[config.mk]
export PLATFORM = asap7
export DESIGN_NAME = dmem_arbiter
export DESIGN_NICKNAME = d
export VERILOG_FILES = /design/src/rtl/dmem_arbiter.sv
export SDC_FILE = /design/constraint.sdc
export NUM_CORES = 1
export LEC_CHECK = 0
export ABC_AREA = 1
export BUFFER_PORTS_ARGS = -buffer_cell BUFx2_ASAP7_75t_R
export CORE_MARGIN = 1.2
export CORE_UTILIZATION = 45
export CORNER = BC
export DETAILED_ROUTE_END_ITERATION = 10
export HOLD_SLACK_MARGIN = 12.0
export MAX_ROUTING_LAYER = M5
export PLACE_DENSITY_LB_ADDON = 0.08
export SETUP_SLACK_MARGIN = 5.0
export SLEW_MARGIN = 0
export SYNTH_ARGS = -nofsm -noshare
export SYNTH_HDL_FRONTEND = slang
export SYNTH_SLANG_ARGS = --single-unit
[constraint.sdc]
# times in ps, capacitances in fF
create_clock -name clk -period 220 [get_ports clk]
set_input_delay 66 -clock clk [delete_from_list [all_inputs] [get_ports clk]]
set_output_delay 66 -clock clk [all_outputs]
set_load 2 [all_outputs]
[src/rtl/dmem_arbiter.sv]
// Two-port data-memory arbiter: core vs. loader/debug port, with loader starvation
// override, exclusive loader lock, registered memory command and read-data routing.
module dmem_arbiter #(
    parameter int ADDR_W     = 32,
    parameter int DATA_W     = 32,
    parameter int STARVE_MAX = 4
) (
    input  logic              clk,
    input  logic              Reset,
    input  logic              c_req,
    input  logic              c_we,
    input  logic [ADDR_W-1:0] c_addr,
    input  logic [DATA_W-1:0] c_wdata,
    output logic              c_gnt,
    output logic              c_stall,
    output logic              c_rvalid,
    output logic [DATA_W-1:0] c_rdata,
    input  logic              l_req,
    input  logic              l_we,
    input  logic [ADDR_W-1:0] l_addr,
    input  logic [DATA_W-1:0] l_wdata,
    input  logic              l_lock,
    output logic              l_gnt,
    output logic              l_rvalid,
    output logic [DATA_W-1:0] l_rdata,
    output logic              mem_en,
    output logic              mem_we,
    output logic [ADDR_W-1:0] mem_addr,
    output logic [DATA_W-1:0] mem_wdata,
    input  logic [DATA_W-1:0] mem_rdata
);

    localparam int CNT_W = $clog2(STARVE_MAX + 1);
    localparam logic [CNT_W-1:0] STARVE_LIM = CNT_W'(STARVE_MAX);

    typedef enum logic {NORMAL, LOCKED} state_t;

    state_t            r_state;
    state_t            w_state_nxt;
    logic [CNT_W-1:0]  r_starve;
    logic [CNT_W-1:0]  w_starve_nxt;
    logic              w_locked;
    logic              w_c_gnt;
    logic              w_l_gnt;

    logic              r_mem_en;
    logic              r_mem_we;
    logic [ADDR_W-1:0] r_mem_addr;
    logic [DATA_W-1:0] r_mem_wdata;
    logic              r_rd_c1;
    logic              r_rd_l1;
    logic              r_rd_c2;
    logic              r_rd_l2;
    logic [DATA_W-1:0] r_c_rdata;
    logic [DATA_W-1:0] r_l_rdata;

    // Lock only holds while l_lock stays high; the release cycle arbitrates as NORMAL.
    always_comb begin
        w_c_gnt      = 1'b0;
        w_l_gnt      = 1'b0;
        w_locked     = (r_state == LOCKED) && l_lock;
        w_starve_nxt = '0;
        w_state_nxt  = NORMAL;
        if (!Reset) begin
            if (w_locked) begin
                w_l_gnt = l_req;
            end else if (l_req && (!c_req || r_starve == STARVE_LIM)) begin
                w_l_gnt = 1'b1;
            end else begin
                w_c_gnt = c_req;
            end
        end
        if (l_req && !w_l_gnt) begin
            w_starve_nxt = (r_starve == STARVE_LIM) ? r_starve : r_starve + 1'b1;
        end
        if (l_lock && (w_locked || w_l_gnt)) begin
            w_state_nxt = LOCKED;
        end
    end

    always_ff @(posedge clk) begin
        if (Reset) begin
            r_state     <= NORMAL;
            r_starve    <= '0;
            r_mem_en    <= 1'b0;
            r_mem_we    <= 1'b0;
            r_mem_addr  <= '0;
            r_mem_wdata <= '0;
            r_rd_c1     <= 1'b0;
            r_rd_l1     <= 1'b0;
            r_rd_c2     <= 1'b0;
            r_rd_l2     <= 1'b0;
            r_c_rdata   <= '0;
            r_l_rdata   <= '0;
        end else begin
            r_state  <= w_state_nxt;
            r_starve <= w_starve_nxt;
            r_mem_en <= w_c_gnt | w_l_gnt;
            if (w_l_gnt) begin
                r_mem_we    <= l_we;
                r_mem_addr  <= l_addr;
                r_mem_wdata <= l_wdata;
            end else if (w_c_gnt) begin
                r_mem_we    <= c_we;
                r_mem_addr  <= c_addr;
                r_mem_wdata <= c_wdata;
            end
            // Owner tracked through the command stage and the data-return stage.
            r_rd_c1 <= w_c_gnt & ~c_we;
            r_rd_l1 <= w_l_gnt & ~l_we;
            r_rd_c2 <= r_rd_c1;
            r_rd_l2 <= r_rd_l1;
            if (r_rd_c2) r_c_rdata <= mem_rdata;
            if (r_rd_l2) r_l_rdata <= mem_rdata;
        end
    end

    assign c_gnt     = w_c_gnt;
    assign l_gnt     = w_l_gnt;
    assign c_stall   = c_req & ~w_c_gnt;
    assign mem_en    = r_mem_en;
    assign mem_we    = r_mem_we;
    assign mem_addr  = r_mem_addr;
    assign mem_wdata = r_mem_wdata;
    assign c_rvalid  = r_rd_c2;
    assign l_rvalid  = r_rd_l2;
    assign c_rdata   = r_rd_c2 ? mem_rdata : r_c_rdata;
    assign l_rdata   = r_rd_l2 ? mem_rdata : r_l_rdata;

endmodule

==> results of run 1 <==
==> worst max-delay path: stages, from the launching register on <==
cell	delay (ps)
DFFHQNx1	40
INVx3	17
BUFx12f	20
NOR2x1	9
AO21x1	18
BUFx3	15
==> cells in the mapped netlist, drive strengths merged <==
| cell | number |
|---|---|
| DFFHQN | 138 |
| OR2 | 20 |
| BUF | 59 |
| INV | 165 |
| NAND3 | 1 |
| NAND2 | 46 |
| XOR2 | 1 |
| AND3 | 1 |
| NOR2 | 186 |
| AO21 | 84 |
| AOI21 | 68 |
| AND2 | 67 |
| OAI21 | 70 |
| OA211 | 1 |
==> sequential cells by signal, summed over array words and instances, names as in the netlist <==
name / count
mem_addr: 32
r_rd_l1: 1
c_rvalid: 1
r_state: 1
r_starve: 3
mem_en: 1
mem_we: 1
r_rd_c1: 1
mem_wdata: 32
r_c_rdata: 32
l_rvalid: 1
r_l_rdata: 32
==> stage by stage <==
step / total power [mW] / hold WS (ps) / utilization, % / worst slack [ps]
after floorplan: 1.384 / 32.83 / - / 6.308
after global placement: 1.548 / 33.27 / 57.61 / -3.862
after detailed placement: 1.549 / 33.08 / 57.61 / -5.070
after CTS: 2.619 / 20.91 / 61.35 / -34.86
after global routing: 2.676 / 20.30 / 62.00 / -41.24
final: 2.605 / 22.65 / 62.00 / -33.98
==> power by group through the flow <==
stage	sequential [mW]	combinational, mW	clock [mW]
6_report	1.02	0.513	1.08
5_1_grt	1.02	0.540	1.12
4_1_cts	1.02	0.513	1.09
3_5_place_dp	1.05	0.503	0
3_3_place_gp	1.05	0.502	0
2_1_floorplan	1.05	0.339	0
==> per-layer routing <==
metal	vias to the layer above	track usage (%)	part of all wire [%]
M1	3409	-	-
M2	3951	20.33	39
M4	168	4.478	10
M6	0	-	0
M3	469	17.01	44
M5	0	4.521	7.4
M7	-	-	0
==> layout make-up <==
cell class,count,share of cell area [%]
Sequential cell,138,27.89
Tap cell,112,2.264
Clock inverter,11,1.253
Clock buffer,21,3.153
Multi-Input combinational cell,545,37.95
Timing Repair Buffer,378,22.41
Inverter,165,5.083
==> kinds of logic after synthesis <==
group	after synthesis	synth area share, %
simple gates	321	28.46
buf+inv	224	12.04
compound gates	223	21.91
flops	138	37.43
xor+xnor	1	0.1492
==> timing repair <==
action | CTS | global route
resized for setup | 69 | 23
pin swaps | 3 | 2
hold buffers | 0 | 0
setup endpoints to repair | 69 | 69
cloned | 1 | 2
setup buffers | 8 | 7
endpoints found under the hold margin | 0 | 0
==> how the worst max path moves through the flow <==
| stage | start | end | slack [ps] | depth (start not counted) |
|---|---|---|---|---|
| final | c_rvalid | c_rdata[12] | -34 | 5 |
| after global routing | l_rvalid | l_rdata[6] | -41 | 5 |
| after CTS | c_rvalid | c_rdata[4] | -35 | 5 |
| after detailed placement | Reset | mem_addr[0] | -5 | 8 |
| after global placement | l_req | mem_wdata[0] | -4 | 10 |
| after floorplan | Reset | l_gnt | 6 | 5 |
==> summary.txt, run 1 <==
Layout
  – Diode count: 0
  – Non-Filler Instances: roughly 1,400
  – Layout area overhead: 34.19%
  – Fraction of layout cells with a size suffix above 1: between 40% and 50%
  – Multi-input logic area: between 50 and 60 um2
  – Design area: around 140 um2
  – # fillers: 1,342
  – Most frequent cells in the layout: 234 x BUFx2, 179 x NOR2x1, 160 x INVx1
  – Leading cell type in the layout, fill and taps excluded: BUFx2
  – Reg area: around 40 um2
  – Nets: around 1,400

Clocking
  – CTS Sinks: approximately 140
  – H-tree Lvls: 4
  – CTS max path bufs: 2
  – CTS Buf Count: 17
  – Clock-pin slew on the worst setup and hold paths: ~12 ps
  – Root Driver: BUFx4
  – Worst skew pair latency: 61 ps
  – CTS tree: done

STA
  – Fmax: 3937 MHz
  – Final worst path period share: 115.4%
  – Worst-Margin Slew: 78.49 ps
  – Final Setup Violations: between 60 and 70
  – Final WS setup: -33.98 ps
  – Hold Fails Final Rpt: 0
  – RSZ-0062 raised after global routing: true
  – TNS Setup: -2011 ps
  – Max_slew headroom: roughly three quarters
  – Clock Skew: ~3.5 ps
  – Pins Over Slew Limit: 0
  – Minimum clock period: 254.0 ps

Setup path
  – Crit. End Element: primary output
  – Critical path class: flop to primary output
  – Required @ worst endpoint: around 150 ps
  – Worst-path maximum fanout: 16
  – Kind of start point of the critical path: flop
  – Reg-to-reg critical path endpoint: mem_addr[31]
  – Arr. time, crit path: roughly 190 ps
  – Internal reg-to-reg setup slack: about 13 ps
  – Worst reg2reg startpoint: r_starve[0]
  – Worst r2r path cells: 9

Power
  – Comb power frac: between 10% and 20%
  – PwrDens: 18,060 mW/mm2
  – Leakage power: 96.54 nW
  – Sequential power share: 39.0%
  – Clock power share: between 40% and 50%
  – Switching share of power: between 20% and 30%
  – Switching power: roughly 0.74 mW
  – Maximum VDD drop: roughly 6.0 mV
  – Pint: approximately 1.9 mW

Floorplan
  – Initial core utilization: 46.20%
  – Core area: ~230 um2
  – Die X: between 15 and 20 um
  – I/O pin count: around 300
  – FP Rows: 56
  – Die ar.: roughly 320 um2
  – DIE HEIGHT: between 15 and 20 um

Synthesis
  – Synthesis-stage register bit count: roughly 140
  – Area share of the largest cell type after synthesis: approximately 37%
  – Synth cell types: 21
  – Largest area contributor in the netlist: DFFHQNx1
  – Synth warnings: 1
  – Netlist Area Pre-Place: around 110 um2
  – Ranking of synthesized cells by area: DFFHQNx1 37%, NOR2x1 15%, OAI21x1 7.6%
  – Syn Nets: 1,074
  – Fraction of the yosys area taken by sequential cells: 37.43%
  – Mean Syn Cell Area: 0.1185 um2
  – Synth Instances: just over 900

Detailed routing
  – Drt first pass iters: 4
  – DR WL M3: between 1 and 1.5 mm
  – M4 routed WL: around 260 um
  – Final WL: about 2.5 mm
  – DR iter-0 viols: approximately 120
  – Post-route ant nets: 0
  – Wire per inst: roughly 1.8 um
  – Vias/cell: approximately 6
  – DRT M2 WL: around 960 um
  – Detailed-route DRC error count: 0
  – Via count: 7,997

Worst hold path
  – Hold Path Sink: r_rd_c1
  – Hold path startpoint: c_we
  – WHS Path Cells: 3
  – Worst hold path type: input pin to flop

Run status
  – Status: finished, violations left
  – Failing checks: negative setup slack

Global route
  – First-pass GRT wire length: between 3 and 4 mm
  – Via count of the first global-routing pass: between 7,000 and 8,000
  – Grt total ovfl: 0
  – Total GRT Usage: between 10% and 20%
  – Largest net degree at the start of global routing: 32

Placement
  – DP Area: around 130 um2
  – PortBufs: 301
  – Placed cells: around 1,300
  – Detailed-placement wirelength estimate: about 2.0 mm
  – Gp weighted congestion: 0.5989

Job
  – Maximum Capacitance Violations: 0
No activity file was read; power rests on OpenSTA's default activity.
==> run 2, diff against run 1 <==
RECOVER_POWER = 50   (was default)
==> summary.txt, run 2 (same netlist as run 1, synthesis figures left out) <==
Floorplan
  – FP Rows: 56 (unchanged)
  – Die X: 17.86 um (unchanged)
  – Initial core utilization: 46.20% (unchanged)
  – Core area: 232.7 um2 (unchanged)
  – DIE HEIGHT: 17.86 um (unchanged)
  – I/O pin count: 302 (unchanged)
  – Die ar.: 318.8 um2 (unchanged)

Setup path
  – Arr. time, crit path: 188 ps (about the same)
  – Worst reg2reg startpoint: r_starve[0]
  – CP peak stage delay: 40 ps (about the same)
  – CP startpoint: c_rvalid
  – Crit-path cells: INVx3, BUFx12f, NOR2x1, AO21x1, BUFx3
  – Required @ worst endpoint: 154 ps (about the same)
  – Kind of start point of the critical path: flop
  – Crit. End Element: primary output
  – Slowest CP cell: DFFHQNx1
  – Critical path class: flop to primary output
  – Worst-path maximum fanout: 16 (unchanged)

Job
  – Maximum Capacitance Violations: 0 (unchanged)

Layout
  – Diode count: 0 (unchanged)
  – Most frequent cells in the layout: 252 x BUFx2, 179 x NOR2x1, 161 x INVx1
  – Fraction of layout cells with a size suffix above 1: 43.80% (-0.079 points)
  – Nets: 1,412 (unchanged)
  – Leading cell type in the layout, fill and taps excluded: BUFx2
  – Core Util, Final: 61.75% (-0.24 points)
  – Layout area overhead: 33.66%

Power
  – Leakage power: 95.70 nW (-0.87%)
  – Maximum VDD drop: 6.004 mV (about the same)
  – PwrDens: 18,110 mW/mm2 (+0.26%)

Placement
  – Gp weighted congestion: 0.5989 (unchanged)
  – Place WS: -5.070 ps (unchanged)
  – PortBufs: 301 (unchanged)
  – Detailed-placement wirelength estimate: 1.979 mm (unchanged)

Clocking
  – CTS Hold Buffers Added: 0 (unchanged)
  – CTS Buf Count: 17 (unchanged)
  – CTS max path bufs: 2 (unchanged)
  – CTS tree: done
  – Worst skew pair latency: 61 ps (about the same)
  – H-tree Lvls: 4 (unchanged)
  – Clock-pin slew on the worst setup and hold paths: 12 ps (about the same)
  – Root Driver: BUFx4
  – CTS Sinks: 138 (unchanged)

STA
  – RSZ-0062 raised after global routing: true
  – Clock Skew: 3.536 ps (+0.005860 ps)
  – Fmax: 3936 MHz (about the same)
  – Final WS setup: -34.04 ps (-0.05200 ps)
  – Final Setup Violations: 69 (unchanged)
  – Fin Hold WS: 22.66 ps (+0.01160 ps)
  – Worst-Margin Slew: 149.9 ps (+71.44 ps)
  – Hold Fails Final Rpt: 0 (unchanged)
  – Final worst path period share: 115.5% (about the same)
  – TNS Setup: -2012 ps (-0.5400 ps)
  – Max_slew headroom: 53.15% (-22 points)
  – Pins Over Slew Limit: 0 (unchanged)
  – Minimum clock period: 254.0 ps (+0.05200 ps)

Global route
  – First-pass GRT wire length: 3.846 mm (unchanged)
  – Grt total ovfl: 0 (unchanged)
  – Largest net degree at the start of global routing: 32 (unchanged)
  – Total GRT Usage: 12.20% (unchanged)
  – Via count of the first global-routing pass: 7,775 (unchanged)

Detailed routing
  – Final WL: 2.485 mm (unchanged)
  – Via count: 8,000 (+0.038%)
  – Detailed-route DRC error count: 0 (unchanged)
  – Wire per inst: 1.814 um (unchanged)
  – Post-route ant nets: 0 (unchanged)
  – Drt first pass iters: 4 (unchanged)
  – DR iter-0 viols: 127 (+10%)
  – Vias/cell: 5.839 (about the same)

Run status
  – Status: finished, violations left
  – Failing checks: negative setup slack

Worst hold path
  – Worst hold path type: input pin to flop
  – Hold path startpoint: c_we
-- run 2: changes by cell type in the layout (fill, tap and decap cells not counted) --
cell	before	now
BUFx3	114	101
BUFx6f	24	19
BUFx2	234	252
INVx2	2	1
INVx1	160	161
-- run 2: where the power goes --
group / switching, mW / total (mW) / internal (mW) / leakage (nW)
clock: 0.450 / 1.08 / 0.626 / 5.34
sequential: 0.0127 / 1.02 / 1.00 / 22.6
combinational: 0.280 / 0.509 / 0.229 / 67.8
-- run 2: through the flow --
step,power [mW],cell area [um2],cells
after floorplan,1.384,107.6,907
after global placement,1.548,134.0,1320
after detailed placement,1.549,134.0,1320
after CTS,2.619,142.8,1361
after global routing,2.672,143.7,1370
final,2.602,143.7,1370
-- run 2: path summary, 6_finish.rpt --
| check | to | slack, ps | cells after the start |
|---|---|---|---|
| worst min register to register | l_rvalid | 31 | 1 |
| worst max-delay path | c_rdata[12] | -34 | 5 |
| worst min-delay path | r_rd_c1 | 23 | 3 |
| worst max register to register | mem_wdata[13] | 6 | 8 |
-- run 2: layer usage --
layer / GRT usage (%) / routed length (um) / share of wire [%] / vias up
M1: - / - / - / 3409
M7: - / 0 / 0 / -
M3: 17.01 / 1084 / 44 / 457
M4: 4.478 / 252 / 10 / 168
M2: 20.33 / 964 / 39 / 3966
M5: 4.521 / 184 / 7.4 / 0
M6: - / 0 / 0 / 0
-- run 2: layout make-up --
cell class | count | area, um2
Clock buffer | 21 | 4.549
Clock inverter | 11 | 1.808
Fill cell | 1355 | 89.00
Inverter | 165 | 7.319
Multi-Input combinational cell | 545 | 54.75
Sequential cell | 138 | 40.24
Tap cell | 112 | 3.266
Timing Repair Buffer | 378 | 31.77
-- run 2: worst max-delay path: cells and delay by family (launching register included) --
kind,cells,cell delay [ps]
AO/OA/AOI/OAI,1,18
buffers and inverters,3,53
flip-flops,1,40
AND/OR/NAND/NOR,1,9
-- run 2: what timing repair did --
item	in CTS	in global routing
resized for setup	69	23
setup endpoints to repair	69	69
pin swaps	3	2
gates cloned	1	2
setup buffers	8	7
==> run 3, diff against run 2 <==
CORE_UTILIZATION = 52   (was 45)
PLACE_DENSITY = 0.89   (was default)
PLACE_DENSITY_LB_ADDON = default   (was 0.08)
==> summary.txt, run 3 (same netlist as run 1, synthesis figures left out) <==
Global route
  – Grt total ovfl: 0 (unchanged)
  – Total GRT Usage: 13.32% (+1.1 points)
  – First-pass GRT wire length: 3.744 mm (-2.7%)
  – Via count of the first global-routing pass: 7,812 (+0.48%)
  – Largest net degree at the start of global routing: 47 (+47%)

Detailed routing
  – Final WL: 2.372 mm (-4.5%)
  – Post-route ant nets: 0 (unchanged)
  – Drt first pass iters: 3 (-1)
  – M4 routed WL: 342 um (+36%)
  – Detailed-route DRC error count: 0 (unchanged)
  – Via count: 8,167 (+2.1%)
  – DR iter-0 viols: 104 (-18%)
  – DR WL M3: 1.010 mm (-6.8%)
  – DRT M2 WL: 858 um (-11%)
  – Vias/cell: 6.099 (+4.5%)
  – Wire per inst: 1.771 um (-2.3%)

STA
  – Max_slew headroom: 49.05% (-4.1 points)
  – Final worst path period share: 115.6% (+0.15 points)
  – Minimum clock period: 254.4 ps (+0.3232 ps)
  – Hold Fails Final Rpt: 0 (unchanged)
  – RSZ-0062 raised after global routing: true
  – Final WS setup: -34.36 ps (-0.3232 ps)
  – Clock Skew: 4.720 ps (+1.185 ps)
  – Fmax: 3931 MHz (-0.13%)
  – Pins Over Slew Limit: 0 (unchanged)
  – Worst-Margin Slew: 163.0 ps (+13.10 ps)
  – Final Setup Violations: 69 (unchanged)

Setup path
  – Worst reg2reg startpoint: r_starve[1]
  – Crit-path cells: INVx3, BUFx12f, NOR2x1, AO21x1, BUFx3
  – Critical Path Sink: c_rdata[8]
  – Internal reg-to-reg setup slack: 12 ps (+7 ps)
  – Slowest CP cell: DFFHQNx1
  – Crit. End Element: primary output
  – Kind of start point of the critical path: flop
  – Critical path class: flop to primary output
  – Arr. time, crit path: 188 ps (about the same)
  – Worst r2r path cells: 9 (+1)
  – Worst-path maximum fanout: 24 (+8)
  – Required @ worst endpoint: 154 ps (about the same)
  – CP peak stage delay: 40 ps (about the same)
  – Reg-to-reg critical path endpoint: mem_addr[18]
  – CP startpoint: c_rvalid

Clocking
  – H-tree Lvls: 4 (unchanged)
  – CTS Sinks: 138 (unchanged)
  – Clock-pin slew on the worst setup and hold paths: 11 ps (about the same)
  – Worst skew pair latency: 63 ps (+2 ps)
  – CTS max path bufs: 2 (unchanged)
  – Root Driver: BUFx4
  – CTS tree: done
  – CTS Buf Count: 17 (unchanged)

Floorplan
  – Core area: 200.9 um2 (-14%)
  – Die ar.: 281.5 um2 (-12%)
  – DIE HEIGHT: 16.78 um (-6.0%)
  – Die X: 16.78 um (-6.0%)
  – I/O pin count: 302 (unchanged)
  – Initial core utilization: 53.51% (+7.3 points)
  – FP Rows: 52 (-7.1%)

Placement
  – Gp weighted congestion: 0.6168 (+3.0%)
  – Detailed-placement wirelength estimate: 1.915 mm (-3.3%)
  – Place WS: -7.831 ps (-2.761 ps)
  – PortBufs: 301 (unchanged)

Run status
  – Status: finished, violations left
  – Failing checks: negative setup slack

Layout
  – Most frequent cells in the layout: 271 x BUFx2, 183 x NOR2x1, 159 x INVx1
  – Diode count: 0 (unchanged)
  – Layout area overhead: 30.19%
  – Nets: 1,391 (-1.5%)
  – Fraction of layout cells with a size suffix above 1: 42.83% (-0.97 points)
  – Leading cell type in the layout, fill and taps excluded: BUFx2
  – Core Util, Final: 69.67% (+7.9 points)

Power
  – Leakage power: 92.00 nW (-3.9%)
  – PwrDens: 18,660 mW/mm2 (+3.0%)
  – Total power draw: 2.611 mW (+0.37%)
  – Maximum VDD drop: 6.967 mV (+16%)

Job
  – Maximum Capacitance Violations: 0 (unchanged)

Worst hold path
  – Worst hold path type: input pin to flop
==> run 3: changes by cell type in the layout (fill, tap and decap cells not counted), moves of 3 or more <==
cell     previous run  this run
NOR2x2              7         3
BUFx12f             5         2
INVx6               4         0
NOR2x1            179       183
BUFx2             252       271
INVx2               1         4
BUFx3             101        65
==> run 3: per-layer routing <==
metal / up-vias / GRT usage, % / share of wire [%]
M2: 4082 / 22.13 / 36
M5: 0 / 4.685 / 6.7
M1: 3365 / - / -
M6: 0 / - / 0
M3: 559 / 18.01 / 43
M4: 161 / 5.932 / 14
M7: - / - / 0
==> run 3: power breakdown <==
group          switching, mW  total [mW]  internal, mW
combinational          0.277       0.494         0.217
clock                  0.395        1.10         0.704
sequential            0.0132        1.02          1.00
==> run 3: repair_timing <==
item	in CTS	in global routing
gates resized for setup	18	33
gates cloned	0	2
hold buffers	0	0
endpoints found under the setup margin	69	69
pin swaps	5	2
setup buffers	8	4
==> run 3: worst min-delay path by stage <==
stage                  from       end  slack (ps)  cells past startpoint
detailed placement  r_rd_c1  c_rvalid          33                      1
CTS                    l_we   r_rd_l1          14                      2
floorplan           r_rd_c1  c_rvalid          33                      1
finish                 l_we   r_rd_l1          16                      2
global placement    r_rd_l1  l_rvalid          33                      1
global route           l_we   r_rd_l1          13                      2
==> run 3: layout make-up <==
type,count,area [um2]
clock buffer,24,5.336
clock inverter,6,0.5249
fill,983,60.94
inverter,165,7.334
multi-input combinational,545,54.57
sequential,138,40.27
tap,104,3.033
timing repair buffer,357,28.90
==> run 3: through the flow <==
stage          setup TNS [ps]  hold WS, ps  cells  cell area (um2)
3_3_place_gp           -17.57        33.06   1295            131.5
6_report                -1969        16.31   1339            140.0
3_5_place_dp           -122.1        33.29   1295            131.5
4_1_cts                 -1929        14.45   1333            138.7
5_1_grt                 -2536        12.57   1339            140.0
2_1_floorplan               0        32.83    907            107.6
==> run 3: critical path, delay by kind of cell, from the launching register on <==
family	cells	cell delay, ps
AOI/OAI and AO/OA	1	19
buffers and inverters	3	51
DFF	1	40
and+or+nand+nor	1	9
